This run uses the IHP SG13G2 PDK with a modified .lib file. The gates' delay, capacitance and power values were changed, so the results differ from those of the original IHP SG13G2. The other PDK files (.lef, .gds, wire RC) are unchanged.

[config.mk]
export PLATFORM = ihp-sg13g2
export DESIGN_NAME = bcd_time_counter
export DESIGN_NICKNAME = d
export VERILOG_FILES = /design/src/rtl/bcd_time_counter.sv
export SDC_FILE = /design/constraint.sdc
export NUM_CORES = 1
export LEC_CHECK = 0
export ABC_AREA = 1
export BUFFER_PORTS_ARGS = -buffer_cell sg13g2_buf_4
export CORE_MARGIN = 20
export CORE_UTILIZATION = 50
export CTS_CLUSTER_SIZE = 7
export DETAILED_ROUTE_END_ITERATION = 10
export LIB_FILES = /design/modified/sg13g2_stdcell_typ_1p20V_25C.lib
export PLACE_DENSITY_LB_ADDON = 0.15
export SYNTH_ARGS = -nofsm -noshare
export SYNTH_HDL_FRONTEND = slang
export SYNTH_SLANG_ARGS = --single-unit
[constraint.sdc]
create_clock -name div_clk -period 1.4 [get_ports div_clk]
set_input_delay 0.21 -clock div_clk [delete_from_list [all_inputs] [get_ports div_clk]]
set_output_delay 0.21 -clock div_clk [all_outputs]
set_load 0.02 [all_outputs]
[src/rtl/bcd_time_counter.sv]
`default_nettype none
// ============================================================================
//  Module   : bcd_time_counter
//  Purpose  : BCD time-of-day counter with hour/minute set mode and carry strobes.
//  Revision : 1.0 - initial release
// ============================================================================
module bcd_time_counter #(
   parameter int INIT_HOUR = 0,
   parameter int INIT_MIN  = 0
) (
   input  logic       div_clk,
   input  logic       rst_n,
   input  logic       cnt_en,
   input  logic       key_mode,
   input  logic       key_inc,
   output logic [3:0] secL,
   output logic [3:0] secH,
   output logic [3:0] minL,
   output logic [3:0] minH,
   output logic [3:0] hourL,
   output logic [3:0] hourH,
   output logic [1:0] set_state,
   output logic       min_carry,
   output logic       hour_carry,
   output logic       day_carry
);

   localparam logic [3:0] c_INIT_HH = 4'(INIT_HOUR / 10);
   localparam logic [3:0] c_INIT_HL = 4'(INIT_HOUR % 10);
   localparam logic [3:0] c_INIT_MH = 4'(INIT_MIN / 10);
   localparam logic [3:0] c_INIT_ML = 4'(INIT_MIN % 10);

   typedef enum logic [1:0] {
      ST_RUN      = 2'b00,
      ST_SET_HOUR = 2'b01,
      ST_SET_MIN  = 2'b10
   } state_t;

   state_t     r_state, w_state_nxt;
   logic [3:0] r_sec_l, r_sec_h, r_min_l, r_min_h, r_hour_l, r_hour_h;
   logic [3:0] w_sec_l_nxt, w_sec_h_nxt, w_min_l_nxt, w_min_h_nxt, w_hour_l_nxt, w_hour_h_nxt;
   logic       r_min_carry, r_hour_carry, r_day_carry;
   logic       w_min_carry_nxt, w_hour_carry_nxt, w_day_carry_nxt;

   // Two-digit BCD increments, returned as {tens, units}
   function automatic logic [7:0] f_inc_hour(input logic [3:0] hh, input logic [3:0] hl);
      logic [7:0] res;
      if (hh == 4'd2 && hl == 4'd3)
         res = 8'h00;
      else if (hl == 4'd9)
         res = {hh + 4'd1, 4'd0};
      else
         res = {hh, hl + 4'd1};
      return res;
   endfunction

   function automatic logic [7:0] f_inc_min(input logic [3:0] mh, input logic [3:0] ml);
      logic [7:0] res;
      if (ml != 4'd9)
         res = {mh, ml + 4'd1};
      else if (mh != 4'd5)
         res = {mh + 4'd1, 4'd0};
      else
         res = 8'h00;
      return res;
   endfunction

   always_comb begin
      w_state_nxt      = r_state;
      w_sec_l_nxt      = r_sec_l;
      w_sec_h_nxt      = r_sec_h;
      w_min_l_nxt      = r_min_l;
      w_min_h_nxt      = r_min_h;
      w_hour_l_nxt     = r_hour_l;
      w_hour_h_nxt     = r_hour_h;
      w_min_carry_nxt  = 1'b0;
      w_hour_carry_nxt = 1'b0;
      w_day_carry_nxt  = 1'b0;
      case (r_state)
         ST_RUN: begin
            if (key_mode) begin
               w_state_nxt = ST_SET_HOUR;
               w_sec_l_nxt = 4'd0;
               w_sec_h_nxt = 4'd0;
            end else if (cnt_en) begin
               if (r_sec_l != 4'd9) begin
                  w_sec_l_nxt = r_sec_l + 4'd1;
               end else begin
                  w_sec_l_nxt = 4'd0;
                  if (r_sec_h != 4'd5) begin
                     w_sec_h_nxt = r_sec_h + 4'd1;
                  end else begin
                     w_sec_h_nxt     = 4'd0;
                     w_min_carry_nxt = 1'b1;
                     {w_min_h_nxt, w_min_l_nxt} = f_inc_min(r_min_h, r_min_l);
                     if (r_min_h == 4'd5 && r_min_l == 4'd9) begin
                        w_hour_carry_nxt = 1'b1;
                        {w_hour_h_nxt, w_hour_l_nxt} = f_inc_hour(r_hour_h, r_hour_l);
                        w_day_carry_nxt = (r_hour_h == 4'd2 && r_hour_l == 4'd3);
                     end
                  end
               end
            end
         end
         ST_SET_HOUR: begin
            if (key_mode)
               w_state_nxt = ST_SET_MIN;
            else if (key_inc)
               {w_hour_h_nxt, w_hour_l_nxt} = f_inc_hour(r_hour_h, r_hour_l);
         end
         ST_SET_MIN: begin
            // Minute edits wrap locally and never ripple into hours
            if (key_mode)
               w_state_nxt = ST_RUN;
            else if (key_inc)
               {w_min_h_nxt, w_min_l_nxt} = f_inc_min(r_min_h, r_min_l);
         end
         default: w_state_nxt = ST_RUN;
      endcase
   end

   always_ff @(posedge div_clk) begin
      if (!rst_n) begin
         r_state      <= ST_RUN;
         r_sec_l      <= 4'd0;
         r_sec_h      <= 4'd0;
         r_min_l      <= c_INIT_ML;
         r_min_h      <= c_INIT_MH;
         r_hour_l     <= c_INIT_HL;
         r_hour_h     <= c_INIT_HH;
         r_min_carry  <= 1'b0;
         r_hour_carry <= 1'b0;
         r_day_carry  <= 1'b0;
      end else begin
         r_state      <= w_state_nxt;
         r_sec_l      <= w_sec_l_nxt;
         r_sec_h      <= w_sec_h_nxt;
         r_min_l      <= w_min_l_nxt;
         r_min_h      <= w_min_h_nxt;
         r_hour_l     <= w_hour_l_nxt;
         r_hour_h     <= w_hour_h_nxt;
         r_min_carry  <= w_min_carry_nxt;
         r_hour_carry <= w_hour_carry_nxt;
         r_day_carry  <= w_day_carry_nxt;
      end
   end

   assign secL       = r_sec_l;
   assign secH       = r_sec_h;
   assign minL       = r_min_l;
   assign minH       = r_min_h;
   assign hourL      = r_hour_l;
   assign hourH      = r_hour_h;
   assign set_state  = r_state;
   assign min_carry  = r_min_carry;
   assign hour_carry = r_hour_carry;
   assign day_carry  = r_day_carry;

endmodule
`default_nettype wire

[ihp-sg13g2_excerpts/config.mk]
# Excerpt of ihp-sg13g2/config.mk
# A value set with ?= is a default, which the design's own settings replace.
export DONT_USE_CELLS += \
sg13g2_lgcp_1 \
sg13g2_sighold \
sg13g2_slgcp_1 \
sg13g2_dfrbp_2
export MIN_ROUTING_LAYER    ?= Metal2
export MAX_ROUTING_LAYER    ?= Metal5
[ihp-sg13g2_excerpts/tech.lef]
# Excerpt of ihp-sg13g2/lef/sg13g2_tech.lef
LAYER Metal1
  TYPE ROUTING ;
  DIRECTION HORIZONTAL ;
  PITCH 0.42 ;
  WIDTH 0.16 ;
END Metal1
LAYER Metal2
  TYPE ROUTING ;
  DIRECTION VERTICAL ;
  PITCH 0.48 ;
  WIDTH 0.20 ;
END Metal2
LAYER Metal3
  TYPE ROUTING ;
  DIRECTION HORIZONTAL ;
  PITCH 0.42 ;
  WIDTH 0.20 ;
END Metal3
LAYER Metal4
  TYPE ROUTING ;
  DIRECTION VERTICAL ;
  PITCH 0.48 ;
  WIDTH 0.20 ;
END Metal4
LAYER Metal5
  TYPE ROUTING ;
  DIRECTION HORIZONTAL ;
  PITCH 0.42 ;
  WIDTH 0.20 ;
END Metal5
# Excerpt of ihp-sg13g2/lef/sg13g2_stdcell.lef
SITE CoreSite
  CLASS CORE ;
  SIZE 0.48 BY 3.78 ;
END CoreSite
[ihp-sg13g2_excerpts/setRC.tcl]
# Excerpt of ihp-sg13g2/setRC.tcl
# Resistance in kohm and capacitance in pF, per um of wire. Final timing uses extracted values instead.
set_layer_rc -layer Metal2 -resistance 2.53519E-03 -capacitance 1.69121E-04
set_layer_rc -layer Metal3 -resistance 1.54329E-03 -capacitance 1.82832E-04
set_layer_rc -layer Metal4 -resistance 6.31424E-04 -capacitance 1.66454E-04
set_layer_rc -layer Metal5 -resistance 6.84051E-04 -capacitance 8.57431E-05
set_wire_rc -signal -resistance 2.07259E-03 -capacitance 1.73072E-04
set_wire_rc -clock -resistance 2.48603E-03 -capacitance 1.44812E-04
[ihp-sg13g2_excerpts/modified/cells.lib]
/* modified .lib (not the original values) */
/* Excerpt of the modified library that the flow read. It holds, for a selection of cell families,
   the type with the most total area after synthesis of run 1. It also covers part of the worst
   setup path after synthesis of run 1. Some of that path's arcs have their delay table, with only
   the index points near the path's slews and loads. Further tables are examples, with their first
   few index points only. Other cells, attributes and tables are omitted. */
/* /design/modified/sg13g2_stdcell_typ_1p20V_25C.lib (modified) */
library (sg13g2_stdcell_typ_1p20V_25C) {
  delay_model : table_lookup;
  capacitive_load_unit (1,pf);
  leakage_power_unit : "1pW";
  time_unit : "1ns";
  voltage_unit : "1V";
  input_threshold_pct_fall : 50;
  input_threshold_pct_rise : 50;
  nom_voltage : 1.2;
  output_threshold_pct_fall : 50;
  output_threshold_pct_rise : 50;
  slew_lower_threshold_pct_fall : 20;
  slew_lower_threshold_pct_rise : 20;
  slew_upper_threshold_pct_fall : 80;
  slew_upper_threshold_pct_rise : 80;
  power_lut_template (POWER_7x7ds1) {
    variable_1 : input_transition_time;
    variable_2 : total_output_net_capacitance;
  }
  lu_table_template (TIMING_DELAY_7x7ds1) {
    variable_1 : input_net_transition;
    variable_2 : total_output_net_capacitance;
  }
  power_lut_template (passive_POWER_7x1ds1) {
    variable_1 : input_transition_time;
  }
  cell (sg13g2_a21oi_1) {
    area : 9.072;
    cell_leakage_power : 187.742;
    pin (Y) {
      direction : "output";
      function : "!((A1*A2)+B1)";
      max_capacitance : 0.3;
      timing () {
        related_pin : "A1";
        timing_sense : negative_unate;
        timing_type : combinational;
        cell_fall (TIMING_DELAY_7x7ds1) {
          index_1 ("0.0186, 0.0966");
          index_2 ("0.001, 0.0234");
          values ( \
            "0.0355385, 0.120849", \
            "0.0617693, 0.158658" \
          );
        }
      }
      internal_power () {
        related_pin : "B1";
        rise_power (POWER_7x7ds1) {
          index_1 ("0.0186, 0.0966, 0.174");
          index_2 ("0.001, 0.0234");
          values ( \
            "0.0014772, 0.00177194", \
            "0.00143805, 0.00160801", \
            "0.00153949, 0.00155758" \
          );
        }
      }
    }
    pin (A1) {
      direction : "input";
      capacitance : 0.00358656;
      rise_capacitance : 0.00355324;
      fall_capacitance : 0.00361988;
    }
    pin (A2) {
      direction : "input";
      capacitance : 0.00362889;
      rise_capacitance : 0.00368403;
      fall_capacitance : 0.00357376;
    }
    pin (B1) {
      direction : "input";
      capacitance : 0.00342517;
      rise_capacitance : 0.00350907;
      fall_capacitance : 0.00334127;
    }
  }
  cell (sg13g2_and2_1) {
    area : 9.072;
    cell_leakage_power : 144.491;
    pin (X) {
      direction : "output";
      function : "(A*B)";
      max_capacitance : 0.3;
      timing () {
        related_pin : "A";
        timing_sense : positive_unate;
        timing_type : combinational;
        cell_rise (TIMING_DELAY_7x7ds1) {
          index_1 ("0.0186, 0.0966");
          index_2 ("0.001, 0.0234, 0.039");
          values ( \
            "0.0994462, 0.202623, 0.268178", \
            "0.147731, 0.252368, 0.317808" \
          );
        }
      }
    }
    pin (A) {
      direction : "input";
      capacitance : 0.00221203;
      rise_capacitance : 0.0022136;
      fall_capacitance : 0.00221044;
    }
    pin (B) {
      direction : "input";
      capacitance : 0.00220642;
      rise_capacitance : 0.00225286;
      fall_capacitance : 0.00215998;
    }
  }
  cell (sg13g2_buf_1) {
    area : 7.2576;
    cell_leakage_power : 101.492;
    pin (X) {
      direction : "output";
      function : "A";
      max_capacitance : 0.3;
    }
    pin (A) {
      direction : "input";
      capacitance : 0.0027387;
      rise_capacitance : 0.0027742;
      fall_capacitance : 0.0027032;
    }
  }
  cell (sg13g2_buf_2) {
    area : 9.072;
    pin (X) {
      direction : "output";
      function : "A";
      max_capacitance : 0.6;
      timing () {
        related_pin : "A";
        timing_sense : positive_unate;
        timing_type : combinational;
        cell_rise (TIMING_DELAY_7x7ds1) {
          index_1 ("0.0186, 0.0966");
          index_2 ("0.001, 0.0468, 0.078");
          values ( \
            "0.0639179, 0.14387, 0.193762", \
            "0.1066, 0.187784, 0.237622" \
          );
        }
      }
    }
    pin (A) {
      direction : "input";
      capacitance : 0.0031693;
      rise_capacitance : 0.00322223;
      fall_capacitance : 0.00311638;
    }
  }
  cell (sg13g2_dfrbpq_1) {
    area : 48.9888;
    cell_leakage_power : 719.828;
    pin (Q) {
      direction : "output";
      function : "IQ";
      max_capacitance : 0.3;
      timing () {
        related_pin : "CLK";
        timing_sense : non_unate;
        timing_type : rising_edge;
        cell_rise (TIMING_DELAY_7x7ds1) {
          index_1 ("0.0186, 0.0966, 0.174");
          index_2 ("0.0234, 0.039, 0.0648");
          values ( \
            "0.356705, 0.426444, 0.542155", \
            "0.41812, 0.488046, 0.60318", \
            "0.459253, 0.52916, 0.644277" \
          );
        }
      }
    }
    pin (CLK) {
      direction : "input";
      capacitance : 0.00318513;
      rise_capacitance : 0.00341475;
      fall_capacitance : 0.00291724;
      internal_power () {
        rise_power (passive_POWER_7x1ds1) {
          index_1 ("0.0186, 0.0966, 0.174");
          values ( \
            "0.00938978, 0.00906142, 0.00908386" \
          );
        }
      }
    }
    pin (D) {
      direction : "input";
      capacitance : 0.00163256;
      rise_capacitance : 0.00162096;
      fall_capacitance : 0.00164418;
    }
    pin (RESET_B) {
      direction : "input";
      capacitance : 0.00584966;
      rise_capacitance : 0.00586108;
      fall_capacitance : 0.00584014;
    }
    ff (IQ,IQN) {
      clear : "RESET_B'";
      clocked_on : "CLK";
      next_state : "D";
    }
  }
  cell (sg13g2_inv_1) {
    area : 5.4432;
    cell_leakage_power : 66.7834;
    pin (Y) {
      direction : "output";
      function : "!(A)";
      max_capacitance : 0.3;
      timing () {
        related_pin : "A";
        timing_sense : negative_unate;
        timing_type : combinational;
        cell_rise (TIMING_DELAY_7x7ds1) {
          index_1 ("0.0186, 0.0966");
          index_2 ("0.001, 0.0234, 0.039");
          values ( \
            "0.0230325, 0.0950845, 0.143513", \
            "0.0446134, 0.142664, 0.193023" \
          );
        }
      }
    }
    pin (A) {
      direction : "input";
      capacitance : 0.00275275;
      rise_capacitance : 0.00280243;
      fall_capacitance : 0.00270308;
    }
  }
  cell (sg13g2_nand2_1) {
    area : 7.2576;
    cell_leakage_power : 87.7452;
    pin (Y) {
      direction : "output";
      function : "!(A*B)";
      max_capacitance : 0.3;
      timing () {
        related_pin : "A";
        timing_sense : negative_unate;
        timing_type : combinational;
        cell_fall (TIMING_DELAY_7x7ds1) {
          index_1 ("0.0966, 0.174, 0.3294");
          index_2 ("0.001, 0.0234, 0.039");
          values ( \
            "0.0672226, 0.210311, 0.292325", \
            "0.0835313, 0.255521, 0.343141", \
            "0.105834, 0.326587, 0.429377" \
          );
        }
      }
      internal_power () {
        related_pin : "B";
        rise_power (POWER_7x7ds1) {
          index_1 ("0.0186, 0.0966");
          index_2 ("0.001, 0.0234, 0.039");
          values ( \
            "0.00107416, 0.00115541, 0.00114182", \
            "0.000990158, 0.00108045, 0.00108331" \
          );
        }
      }
    }
    pin (A) {
      direction : "input";
      capacitance : 0.00253962;
      rise_capacitance : 0.00257632;
      fall_capacitance : 0.00250291;
    }
    pin (B) {
      direction : "input";
      capacitance : 0.00262075;
      rise_capacitance : 0.00272451;
      fall_capacitance : 0.00251698;
    }
  }
  cell (sg13g2_nor2_1) {
    area : 7.2576;
    cell_leakage_power : 82.9235;
    pin (Y) {
      direction : "output";
      function : "!(A+B)";
      max_capacitance : 0.3;
    }
    pin (A) {
      direction : "input";
      capacitance : 0.00276702;
      rise_capacitance : 0.00274108;
      fall_capacitance : 0.00279295;
    }
    pin (B) {
      direction : "input";
      capacitance : 0.00265634;
      rise_capacitance : 0.00272342;
      fall_capacitance : 0.00258926;
    }
  }
  cell (sg13g2_nor3_1) {
    area : 9.072;
    pin (Y) {
      direction : "output";
      function : "!(A+B+C)";
      max_capacitance : 0.3;
      timing () {
        related_pin : "B";
        timing_sense : negative_unate;
        timing_type : combinational;
        cell_rise (TIMING_DELAY_7x7ds1) {
          index_1 ("0.0186, 0.0966, 0.174");
          index_2 ("0.001, 0.0234, 0.039");
          values ( \
            "0.0884477, 0.335005, 0.504592", \
            "0.119639, 0.370629, 0.540672", \
            "0.139405, 0.403165, 0.573309" \
          );
        }
      }
    }
    pin (A) {
      direction : "input";
      capacitance : 0.00273999;
      rise_capacitance : 0.00270282;
      fall_capacitance : 0.00277716;
    }
    pin (B) {
      direction : "input";
      capacitance : 0.00275026;
      rise_capacitance : 0.00274151;
      fall_capacitance : 0.00275901;
    }
    pin (C) {
      direction : "input";
      capacitance : 0.00263787;
      rise_capacitance : 0.00270832;
      fall_capacitance : 0.00256742;
    }
  }
  cell (sg13g2_o21ai_1) {
    area : 9.072;
    cell_leakage_power : 129.173;
    pin (Y) {
      direction : "output";
      function : "!((A1+A2)*B1)";
      max_capacitance : 0.3;
      timing () {
        related_pin : "A1";
        timing_sense : negative_unate;
        timing_type : combinational;
        cell_rise (TIMING_DELAY_7x7ds1) {
          index_1 ("0.0186, 0.0966, 0.174");
          index_2 ("0.001, 0.0234, 0.039");
          values ( \
            "0.0989254, 0.330968, 0.489856", \
            "0.141115, 0.378927, 0.538235", \
            "0.168548, 0.419972, 0.579863" \
          );
        }
      }
    }
    pin (A1) {
      direction : "input";
      capacitance : 0.00330412;
      rise_capacitance : 0.0033949;
      fall_capacitance : 0.00321334;
    }
    pin (A2) {
      direction : "input";
      capacitance : 0.00327379;
      rise_capacitance : 0.00345699;
      fall_capacitance : 0.00309059;
    }
    pin (B1) {
      direction : "input";
      capacitance : 0.00314544;
      rise_capacitance : 0.00323363;
      fall_capacitance : 0.00305725;
    }
  }
  cell (sg13g2_tiehi) {
    area : 7.2576;
    cell_leakage_power : 46.4529;
    pin (L_HI) {
      direction : "output";
      function : "1";
    }
  }
  cell (sg13g2_xnor2_1) {
    area : 14.5152;
    cell_leakage_power : 186.976;
    pin (Y) {
      direction : "output";
      function : "!(A^B)";
      max_capacitance : 0.3;
      timing () {
        related_pin : "A";
        timing_sense : non_unate;
        timing_type : combinational;
        cell_rise (TIMING_DELAY_7x7ds1) {
          index_1 ("0.0186, 0.0966");
          index_2 ("0.001, 0.0234, 0.039");
          values ( \
            "0.0756106, 0.259117, 0.384122", \
            "0.113894, 0.30383, 0.429342" \
          );
        }
      }
    }
    pin (A) {
      direction : "input";
      capacitance : 0.00505961;
      rise_capacitance : 0.00508948;
      fall_capacitance : 0.00502974;
    }
    pin (B) {
      direction : "input";
      capacitance : 0.00457948;
      rise_capacitance : 0.00459865;
      fall_capacitance : 0.00456031;
    }
  }
}
# results with the modified .lib
Cells and area after synthesis of run 1, for the excerpt's cell types:

Cells by type
* dfrbpq_1: count 29, area of all instances 1420.7 µm²
* nand2_1: count 44, area of all instances 319.3 µm²
* a21oi_1: count 27, area of all instances 244.9 µm²
* inv_1: count 30, area of all instances 163.3 µm²
* nor2_1: count 18, area of all instances 130.6 µm²
* nor3_1: count 10, area of all instances 90.7 µm²
* xnor2_1: count 6, area of all instances 87.1 µm²
* buf_1: count 3, area of all instances 21.8 µm²
* and2_1: count 1, area of all instances 9.1 µm²
* buf_2: count 1, area of all instances 9.1 µm²
* o21ai_1: count 1, area of all instances 9.1 µm²
* tiehi: count 1, area of all instances 7.3 µm²
* other types (14): count 52, area of all instances 544.3 µm²
* total: count 223, area of all instances 3057.2 µm²

Cell delays on the worst setup path before layout of run 1:

No wires, ideal clock.

* path type: register to register
* launch clock arrival: 0.0000 ns

Arcs
* dfrbpq_1: pins CLK -> Q, edge in and out rise -> rise, slew at the input 0.0000 ns, load capacitance 0.0374 pF, cell delay 0.4046 ns, output arrival 0.4046 ns
* nand2_1: pins B -> Y, edge in and out rise -> fall, slew at the input 0.2562 ns, load capacitance 0.0056 pF, cell delay 0.1424 ns, output arrival 0.5469 ns
* nor3_1: pins B -> Y, edge in and out fall -> rise, slew at the input 0.0960 ns, load capacitance 0.0026 pF, cell delay 0.1370 ns, output arrival 0.6840 ns
* nand2_1: pins A -> Y, edge in and out rise -> fall, slew at the input 0.0984 ns, load capacitance 0.0070 pF, cell delay 0.1060 ns, output arrival 0.7900 ns
* a21oi_2: pins A1 -> Y, edge in and out fall -> rise, slew at the input 0.0820 ns, load capacitance 0.0060 pF, cell delay 0.0704 ns, output arrival 0.8604 ns
* buf_2: pins A -> X, edge in and out rise -> rise, slew at the input 0.0509 ns, load capacitance 0.0256 pF, cell delay 0.1248 ns, output arrival 0.9852 ns
* nand3_1: pins A -> Y, edge in and out rise -> fall, slew at the input 0.0725 ns, load capacitance 0.0100 pF, cell delay 0.1518 ns, output arrival 1.1370 ns
* nand2_1: pins A -> Y, edge in and out fall -> rise, slew at the input 0.1550 ns, load capacitance 0.0036 pF, cell delay 0.0805 ns, output arrival 1.2175 ns
* a21oi_1: pins A1 -> Y, edge in and out rise -> fall, slew at the input 0.0718 ns, load capacitance 0.0016 pF, cell delay 0.0561 ns, output arrival 1.2736 ns

* data arrival time: 1.2736 ns
* data required time: 1.1954 ns
* setup slack: -0.0782 ns

# results with the modified .lib
==> results of run 1 <==
## repair_timing
| item | in CTS | in global routing |
|---|---|---|
| setup endpoints to repair | 18 | 23 |
| setup buffers | 9 | 9 |
| resized for setup | 15 | 21 |
| pin swaps | 16 | 13 |
## cell usage in the layout (no fill, tap or decap), types with 11 or more instances in the layout
| master | instances |
|---|---|
| inv_1 | 26 |
| nand3_1 | 17 |
| nand4_1 | 11 |
| nor2_1 | 15 |
| dfrbpq_1 | 16 |
| tiehi | 29 |
| dfrbpq_2 | 13 |
| buf_4 | 42 |
| buf_1 | 63 |
| a21oi_1 | 23 |
| nand2_2 | 15 |
| nand2_1 | 32 |
## layer usage
metal   part of all wire, %  global-route usage [%]
Metal5                    0                       0
Metal4                  2.5                       0
Metal2                   57                    17.2
Metal3                   40                    10.2
## layout make-up
class                      count  area [um2]  share of cell area [%]
inverter                      33         200                    4.41
clock buffer                  16         187                    4.13
timing repair buffer          96         958                    21.2
sequential                    29        1440                    31.9
multi-input combinational    156        1520                    33.7
tie                           29         210                    4.65
## cells by family after synthesis
kind of cell,after synthesis,share of synthesized area (%)
simple gates,115,31.8
buf+inv,37,7.18
compound gates,32,10.0
flops,29,46.5
xor+xnor,9,4.27
other cells,1,0.237
## worst max-delay path by stage
stage / start / endpoint / slack [ps] / cells after the start
5_1_grt: secH[1]$_SDFFE_PN0P_ / minH[0]$_SDFFE_PN0P_ / -210 / 10
4_1_cts: secL[3]$_SDFFE_PN0P_ / minH[3]$_SDFFE_PN0P_ / -80 / 9
3_3_place_gp: secL[3]$_SDFFE_PN0P_ / minH[3]$_SDFFE_PN0P_ / -50 / 9
3_5_place_dp: secL[3]$_SDFFE_PN0P_ / minH[3]$_SDFFE_PN0P_ / -120 / 9
2_1_floorplan: set_state[0]$_SDFFE_PN0P_ / secL[3]$_SDFFE_PN0P_ / 6 / 8
6_report: secH[3]$_SDFFE_PN0P_ / hourL[2]$_SDFFE_PN0P_ / -110 / 9
## where the power goes
group	internal [mW]	total, mW	switching, mW
logic	0.0425	0.143	0.100
registers	0.968	0.973	0.00568
clock network	0.212	0.458	0.246
## sequential cells by signal, summed over array words and instances (netlist names)
register and flops:
secH 4, hourL 4, set_state 2, hourH 4, day_carry 1, minH 4
min_carry 1, hour_carry 1, secL 4, minL 4
## Yosys cell counts, types with 3 or more instances
cell | n | share of area [%]
a21oi_1 | 27 | 8.0
nand4_1 | 11 | 3.9
inv_1 | 30 | 5.3
nand3_1 | 17 | 5.0
xor2_1 | 3 | 1.4
xnor2_1 | 6 | 2.8
nor2_1 | 18 | 4.3
nor2b_1 | 3 | 0.89
nor2_2 | 4 | 1.4
dfrbpq_1 | 29 | 46
nand2_2 | 3 | 1.1
nor3_1 | 10 | 3.0
nand2_1 | 44 | 10
buf_1 | 3 | 0.71
## metrics by stage
step | area, um2 | setup TNS [ps] | utilization [%] | total power, mW
2_1_floorplan | 3280 | 0 | - | 1.06
3_3_place_gp | 4080 | -482 | 73.1 | 1.11
3_5_place_dp | 4080 | -1380 | 73.1 | 1.11
4_1_cts | 4390 | -492 | 78.6 | 1.57
5_1_grt | 4520 | -2640 | 81.0 | 1.63
6_report | 4520 | -869 | 81.0 | 1.57
## critical path, stage by stage, from the launching register on
cell      delay [ps]
dfrbpq_1         290
inv_1             40
nand2_1          110
nor3_2           140
nand2_2          110
a21oi_2          110
buf_1            120
buf_2            120
nand3_1          180
a21oi_2          100
==> impl_results.md, run 1 <==
- N_diodes: 0
- # port buffers: 33
- Clock Tree Root: buf_4
- Sequential fraction of the synthesis area: 46.5%
- Arr. time, crit path: 1580 ps
- Wire per inst: 18.7 um
- Worst Hold End: set_state[1]$_SDFFE_PN0P_
- # IOs: 34
- R2r startpoint: secH[3]$_SDFFE_PN0P_
- Max Slew Vio Count: 0
- Clock Skews: 10.6 ps
- Vias: 1,827
- CP required: 1470 ps
- GRT Util Overall: 6.62%
- Initial DRC count: 118
- Antenna-violating nets left: 0
- DRT Wirelength: 6.71 mm
- Initial antenna violation count: 0
- Hold Path Class: in2reg
- Worst skew pair latency: 270 ps
- Final cell count without fillers: 359
- Nets: 359
- Max-fanout violation count: 0
- # hold bufs at CTS: 0
- Crit path capture type: flip-flop
- Hold_sp: key_mode
- Syn Area/Cell: 13.7 um2
- Main synth FF type: dfrbpq_1
- Final setup violation count: 15
- CTS Sinks: 29
- CTS buffer count: 9
- Final worst hold slack: 173 ps
- RSZ-0062 raised after global routing: yes
- Metal2 wire length: 3.83 mm
- Tap Count: 0
- Type of the worst setup path: reg2reg
- Status: finished, violations left
- Initial Util: 54.7%
- CTS tree: built
- Clk slew on worst S/H paths: 50 ps
- Fmax: 663 MHz
- DRT Pass-1 Iters: 4
- Gr ovfl total: 0
- DP HPWL: 4.76 mm
- Placed cell count: 326
- Vias/cell: 5.09
- Post-synthesis cell count: 223
- Syn-to-layout area delta: 48.0%
- Worst vdd ir: 5.47 mV
- Metal4 WL: 168 um
- Core region area: 0.00558 mm2
- Leak: 97.0 nW
- Dpl ws: -118 ps
- Worst r2r path cells: 9
- CP Launch Type: flip-flop
- Reg-to-reg slack, setup: -110 ps
- Metal3 wire length: 2.71 mm
- Global-route wire length before repair: 10.2 mm
- Die Y: 118 um
- DRC errors left: 0
- Largest net degree at the start of global routing: 9
- Die width: 118 um
- Final min period: 1510 ps
- Die area: 0.0140 mm2
- Total number of yosys warnings: 1
- FF-to-FF End: hourL[2]$_SDFFE_PN0P_
- Post-route clock period utilization: 108%
- Setup WS post-layout: -109 ps
- Maxcap violations: 0
- Cell Rows: 19
- Power Density: 348 mW/mm2
- Number of global-route vias before repair: 1,752
- Failing checks: setup timing
- Worst hold stages: 3
- Least-Margin Pin Slew: 272 ps
- Share of cells above drive strength 1: 29.2%
- Fillers: 229
- H-tree levels: 3
- Unique masters post-synth: 26
- Mapped Area: 0.00306 mm2
- Rel. slew slack: 89.1%
- Critical Path Fanout Max: 5
- Synthesis-stage register bit count: 29
- Final hold vios: 0
- GP Congestion: 0.491
- CTS max path bufs: 2
Note: power is estimated with default switching activity, not from simulation.
==> run 2: changes to the inputs <==
--- a/config.mk
+++ b/config.mk
@@ -13,6 +13,8 @@
 export DETAILED_ROUTE_END_ITERATION = 10
 export LIB_FILES = /design/modified/sg13g2_stdcell_typ_1p20V_25C.lib
 export PLACE_DENSITY_LB_ADDON = 0.15
+export RECOVER_POWER = 100
+export SLEW_MARGIN = 10
 export SYNTH_ARGS = -nofsm -noshare
 export SYNTH_HDL_FRONTEND = slang
 export SYNTH_SLANG_ARGS = --single-unit
# results with the modified .lib
==> run 2 against run 1 <==
  * Via count about the same
  * Cell count did not move
  * Total power down 0.16%
  * Sequential cell count unchanged
  * Highest routed layer unchanged
  * Combinational power barely moved
  * Clock power about the same
  * Largest cell class unchanged
  * The flow still finishes with violations (setup timing)
  * Die area did not move
  * Clock skew barely moved
==> impl_results.md, run 2 (synthesis results as in run 1) <==
- Status: finished, violations left (unchanged)
- Failing checks: setup timing (unchanged)
- R2r startpoint: secH[3]$_SDFFE_PN0P_ (unchanged)
- Type of the worst setup path: reg2reg (unchanged)
- CTS buffer count: 9 (unchanged)
- Initial DRC count: 108 (was 118)
- Final instance area: 0.00445 mm2 (was 0.00452 mm2)
- # IOs: 34 (unchanged)
- Die width: 118 um (unchanged)
- DRC errors left: 0 (unchanged)
- H-tree levels: 3 (unchanged)
- Critical Path Fanout Max: 5 (unchanged)
- DRT Wirelength: 6.72 mm (was 6.71 mm)
- Nets: 359 (unchanged)
- Share of cells above drive strength 1: 26.5% (was 29.2%)
- # hold bufs at CTS: 0 (unchanged)
- Most common cell after layout, fill and taps aside: buf_1 (unchanged)
- Worst vdd ir: 5.49 mV (was 5.47 mV)
- CP max stage delay: 290 ps (about the same)
- Multi-input logic area: 0.00152 mm2 (about the same)
- Placed cell areas: 0.00408 mm2 (unchanged)
- GRT Util Overall: 6.62% (unchanged)
- Leak: 97.5 nW (was 97.0 nW)
- Die Y: 118 um (unchanged)
- Syn-to-layout area delta: 45.7% (was 48.0%)
- Vias: 1,826 (was 1,827)
- DRT Pass-1 Iters: 4 (unchanged)
- Setup WS post-layout: -101 ps (was -109 ps)
- Maxcap violations: 0 (unchanged)
- Crit path capture type: flip-flop (unchanged)
- Cell mode on critical path: a21oi_2 (unchanged)
- Cell Rows: 19 (unchanged)
- Hold Path Class: in2reg (unchanged)
- Fillers: 239 (was 229)
- Global-route wire length before repair: 10.2 mm (unchanged)
- CP startpoint: secH[3]$_SDFFE_PN0P_ (unchanged)
- Largest net degree at the start of global routing: 9 (unchanged)
- CTS Sinks: 29 (unchanged)
- Final setup violation count: 14 (was 15)
- Initial Util: 54.7% (unchanged)
- Final hold vios: 0 (unchanged)
- Clk slew on worst S/H paths: 50 ps (about the same)
- Reg-to-reg slack, setup: -100 ps (was -110 ps)
- Worst skew pair latency: 270 ps (about the same)
- Die area: 0.0140 mm2 (unchanged)
- CTS max path bufs: 2 (unchanged)
- # port buffers: 33 (unchanged)
- Fmax: 666 MHz (was 663 MHz)
- Least-Margin Pin Slew: 272 ps (about the same)
- Vias/cell: 5.09 (about the same)
- Core region area: 0.00558 mm2 (unchanged)
- RSZ-0062 raised after global routing: yes (unchanged)
- Gr ovfl total: 0 (unchanged)
- Hold_sp: key_mode (unchanged)
- Max-fanout violation count: 0 (unchanged)
- Max Slew Vio Count: 0 (unchanged)
- Arr. time, crit path: 1570 ps (was 1580 ps)
- Rel. slew slack: 89.1% (about the same)
- Worst-path cell chain: inv_1 > nand2_1 > nor3_2 > nand2_2 > a21oi_2 > buf_1 > buf_2 > nand3_1 > a21oi_2 (unchanged)
- GP Congestion: 0.491 (unchanged)
- Clock Skews: 10.5 ps (was 10.6 ps)
- Slowest cell on crit path: dfrbpq_1 (unchanged)
- Power Density: 353 mW/mm2 (was 348 mW/mm2)
- DP HPWL: 4.76 mm (unchanged)
- Fin util: 79.8% (was 81.0%)
- Register area: 0.00144 mm2 (unchanged)
- Final min period: 1500 ps (was 1510 ps)
- CTS tree: built (unchanged)
- Number of global-route vias before repair: 1,752 (unchanged)
- N_diodes: 0 (unchanged)
- Tap Count: 0 (unchanged)
- Most frequent cells in the layout: 72 x buf_1, 33 x buf_4, 32 x nand2_1, 29 x tiehi, 26 x inv_1 (was 63 x buf_1, 42 x buf_4, 32 x nand2_1, 29 x tiehi, 26 x inv_1)
- Wire per inst: 18.7 um (about the same)
- Pwr Total: 1.57 mW (about the same)
- Antenna-violating nets left: 0 (unchanged)
- Clock Tree Root: buf_4 (unchanged)
- Initial antenna violation count: 0 (unchanged)
- Post-route clock period utilization: 107% (was 108%)
- CP Launch Type: flip-flop (unchanged)
- CP required: 1470 ps (about the same)
-- run 2: changes by cell type in the layout (fill, tap and decap cells not counted) --
cell / before / now
buf_1: 63 / 72
nor2_2: 7 / 6
buf_4: 42 / 33
nor2_1: 15 / 16
-- run 2: final cells by class --
class / instances / area share (%)
inverters: 33 / 4.48
tie cells: 29 / 4.73
flip-flops and latches: 29 / 32.4
repair buffers: 96 / 20.0
clock buffers: 16 / 4.20
multi-input cells: 156 / 34.1
-- run 2: metrics by stage --
step / TNS, ps / setup slack [ps] / hold WS (ps) / instances
3_3_place_gp: -482 / -49.8 / 462 / 326
4_1_cts: -492 / -77.9 / 163 / 351
6_report: -783 / -101 / 173 / 359
2_1_floorplan: 0 / 5.79 / 354 / 251
3_5_place_dp: -1380 / -118 / 463 / 326
5_1_grt: -3250 / -207 / 167 / 359
-- run 2: path summary, 6_finish.rpt --
kind                            cells past startpoint                   endpoint
worst max-delay path                                9      hourL[2]$_SDFFE_PN0P_
worst min-delay path                                3  set_state[1]$_SDFFE_PN0P_
worst max register to register                      9      hourL[2]$_SDFFE_PN0P_
worst min register to register                      3  set_state[1]$_SDFFE_PN0P_
-- run 2: what timing repair did --
action,in CTS,in global routing
gates resized for setup,15,21
pin swaps,16,13
setup buffers,9,9
endpoints found under the setup margin,18,23
-- run 2: critical path: cells and delay by family, from the launching register on --
kind	cells	cell delay (ps)
DFF	1	290
and+or+nand+nor	4	520
buffers and inverters	3	280
AOI/OAI and AO/OA	2	210
-- run 2: per-layer routing --
layer / GRT usage (%) / up-vias / routed length, um / share of wire [%]
Metal5: 0 / - / 0 / 0
Metal4: 0 / 0 / 135 / 2.0
Metal3: 10.2 / 41 / 2710 / 40
Metal2: 17.2 / 792 / 3880 / 58
Metal1: - / 993 / - / -
-- run 2: power by group --
group / switching, mW / internal, mW
sequential: 0.00533 / 0.968
combinational: 0.0997 / 0.0406
clock: 0.246 / 0.212
==> run 3: changes to the inputs <==
--- a/config.mk
+++ b/config.mk
@@ -14,6 +14,7 @@
 export LIB_FILES = /design/modified/sg13g2_stdcell_typ_1p20V_25C.lib
 export PLACE_DENSITY_LB_ADDON = 0.15
 export RECOVER_POWER = 100
+export REMOVE_ABC_BUFFERS = 1
 export SLEW_MARGIN = 10
 export SYNTH_ARGS = -nofsm -noshare
 export SYNTH_HDL_FRONTEND = slang
# results with the modified .lib
==> run 3 against run 2 <==
  * The flow still finishes with violations (setup timing)
  * Combinational power rose by 3%
  * Critical path depth is 1 lower
  * First-iteration DRC count fell by 11%
  * Sequential power about the same
  * Hold slack worse by 0.57 ps
  * Clock-buffer cell count shrank 4
  * Maximum frequency grew 0.44%
  * Non-clock buffer count is 5 lower
  * Cell count shrank 2.5%
  * Setup slack improved by 6.6 ps
  * Critical path type unchanged
  * Largest cell class unchanged
  * Highest routed layer unchanged
==> impl_results.md, run 3 (synthesis results as in run 1) <==
- Type of the worst setup path: reg2reg (unchanged)
- Status: finished, violations left (unchanged)
- GR peak layer: Metal2 (unchanged)
- Gr ovfl total: 0 (unchanged)
- DRT Pass-1 Iters: 4 (unchanged)
- DRT Wirelength: 6.45 mm (was 6.72 mm)
- Arr. time, crit path: 1560 ps (was 1570 ps)
- Least-Margin Pin Slew: 245 ps (was 272 ps)
- DP HPWL: 4.88 mm (was 4.76 mm)
- Antenna-violating nets left: 0 (unchanged)
- Metal3 wire length: 2.70 mm (was 2.71 mm)
- R2r startpoint: secH[0]$_SDFFE_PN0P_ (was secH[3]$_SDFFE_PN0P_)
- H-tree levels: 3 (unchanged)
- Final hold vios: 0 (unchanged)
- Post-route clock period utilization: 107% (about the same)
- Syn-to-layout area delta: 44.7% (was 45.7%)
- Global-route wire length before repair: 10.1 mm (was 10.2 mm)
- Final setup violation count: 11 (was 14)
- Slowest cell on crit path: dfrbpq_1 (unchanged)
- Leak: 97.8 nW (was 97.5 nW)
- Fmax: 669 MHz (was 666 MHz)
- Metal4 Use GR: 0% (unchanged)
- CP startpoint: secH[0]$_SDFFE_PN0P_ (was secH[3]$_SDFFE_PN0P_)
- Setup TNS: -668 ps (was -783 ps)
- # hold bufs at CTS: 0 (unchanged)
- Die width: 118 um (unchanged)
- Fillers: 250 (was 239)
- # port buffers: 33 (unchanged)
- Vias: 1,774 (was 1,826)
- GP Congestion: 0.492 (was 0.491)
- Die area: 0.0140 mm2 (unchanged)
- N_diodes: 0 (unchanged)
- RSZ-0062 raised after global routing: yes (unchanged)
- Largest net degree at the start of global routing: 9 (unchanged)
- Pwr Total: 1.54 mW (was 1.57 mW)
- Placed cell count: 325 (was 326)
- Tap Count: 0 (unchanged)
- CTS buffer count: 9 (unchanged)
- Metal4 WL: 140 um (was 135 um)
- Maxcap violations: 0 (unchanged)
- Critical Path Fanout Max: 8 (was 5)
- # IOs: 34 (unchanged)
- Most common cell after layout, fill and taps aside: buf_1 (unchanged)
- Max-fanout violation count: 0 (unchanged)
- Setup WS post-layout: -94.0 ps (was -101 ps)
- Initial DRC count: 96 (was 108)
- Initial antenna violation count: 0 (unchanged)
- Clk slew on worst S/H paths: 50 ps (about the same)
- Nets: 354 (was 359)
- Wire per inst: 18.4 um (was 18.7 um)
- Die Y: 118 um (unchanged)
- Cell Rows: 19 (unchanged)
- CTS tree: built (unchanged)
- CP required: 1470 ps (about the same)
- GRT Util Overall: 6.55% (was 6.62%)
- CP Launch Type: flip-flop (unchanged)
- CTS Sinks: 29 (unchanged)
- Most frequent cells in the layout: 54 x buf_1, 38 x buf_4, 35 x nand2_1, 29 x tiehi, 26 x a21oi_1 (was 72 x buf_1, 33 x buf_4, 32 x nand2_1, 29 x tiehi, 26 x inv_1)
- Max Slew Vio Count: 0 (unchanged)
- Worst vdd ir: 3.26 mV (was 5.49 mV)
- Worst skew pair latency: 270 ps (about the same)
- CP max stage delay: 310 ps (was 290 ps)
- Vias/cell: 5.07 (was 5.09)
- Hold_sp: rst_n (was key_mode)
- Final min period: 1490 ps (was 1500 ps)
- Clock Tree Root: buf_4 (unchanged)
- Rel. slew slack: 90.2% (was 89.1%)
- Crit path capture type: flip-flop (unchanged)
- DRC errors left: 0 (unchanged)
- Fin util: 79.2% (was 79.8%)
- Failing checks: setup timing (unchanged)
- Worst-path cell chain: nand2_1 > nor3_2 > nand2_2 > a21oi_2 > buf_8 > nand3_1 > nand2_1 > a21oi_1 (was inv_1 > nand2_1 > nor3_2 > nand2_2 > a21oi_2 > buf_1 > buf_2 > nand3_1 > a21oi_2)
- Share of cells above drive strength 1: 26.0% (was 26.5%)
- Grt Metal2 use: 17.5% (was 17.2%)
- Core region area: 0.00558 mm2 (unchanged)
- Cell mode on critical path: nand2_1 (was a21oi_2)
- Final cell count without fillers: 350 (was 359)
- CTS max path bufs: 2 (unchanged)
- Hold Path Class: in2reg (unchanged)
- Number of global-route vias before repair: 1,741 (was 1,752)
- GR Util Metal3: 9.69% (was 10.2%)
- Metal2 wire length: 3.60 mm (was 3.88 mm)
- Initial Util: 54.7% (unchanged)
- Power Density: 348 mW/mm2 (was 353 mW/mm2)
- Clock Skews: 10.2 ps (was 10.5 ps)
[run 3: cell count changes in the layout (fill, tap and decap cells not counted), moves of 5 or more]
cell,delta
dfrbpq_2,-8
dfrbpq_1,+8
buf_4,+5
buf_1,-18
[run 3: report_power, final]
group	switching [mW]	internal, mW
registers	0.00556	0.967
clock network	0.235	0.190
logic	0.100	0.0442
[run 3: layout make-up]
class                      instances  area (um2)  share of cell area [%]
multi-input combinational        156        1500                    33.9
sequential                        29        1430                    32.3
timing repair buffer              91         929                    21.0
tie                               29         210                    4.76
inverter                          33         198                    4.47
clock buffer                      12         158                    3.57
[run 3: layer usage]
metal,vias to the layer above,part of all wire [%]
Metal5,-,0
Metal4,0,2.2
Metal3,30,42
Metal2,768,56
Metal1,976,-
[run 3: critical path, delay by kind of cell, from the launching register on]
family,cells,cell delay [ps]
DFF,1,310
AOI/OAI and AO/OA,2,200
and+or+nand+nor,5,640
buffers and inverters,1,130
[run 3: final timing paths]
check / end / slack [ps] / cells past startpoint
setup / recovery: minH[2]$_SDFFE_PN0P_ / -90 / 8
hold / removal: secL[3]$_SDFFE_PN0P_ / 170 / 3
setup reg to reg: minH[2]$_SDFFE_PN0P_ / -90 / 8
hold reg to reg: hourH[0]$_SDFFE_PN0P_ / 530 / 3
[run 3: timing repair]
item,CTS,global route
pin swaps,4,14
endpoints found under the setup margin,17,23
hold endpoints to repair,0,0
setup buffers,4,9
resized for setup,10,27
[run 3: per-stage QoR]
step	hold WS (ps)	area [um2]	setup WS [ps]
6_report	172	4420	-94.0
5_1_grt	154	4420	-199
4_1_cts	179	4290	-89.6
3_5_place_dp	471	4040	-118
3_3_place_gp	459	4040	-88.7
2_1_floorplan	354	3230	-153
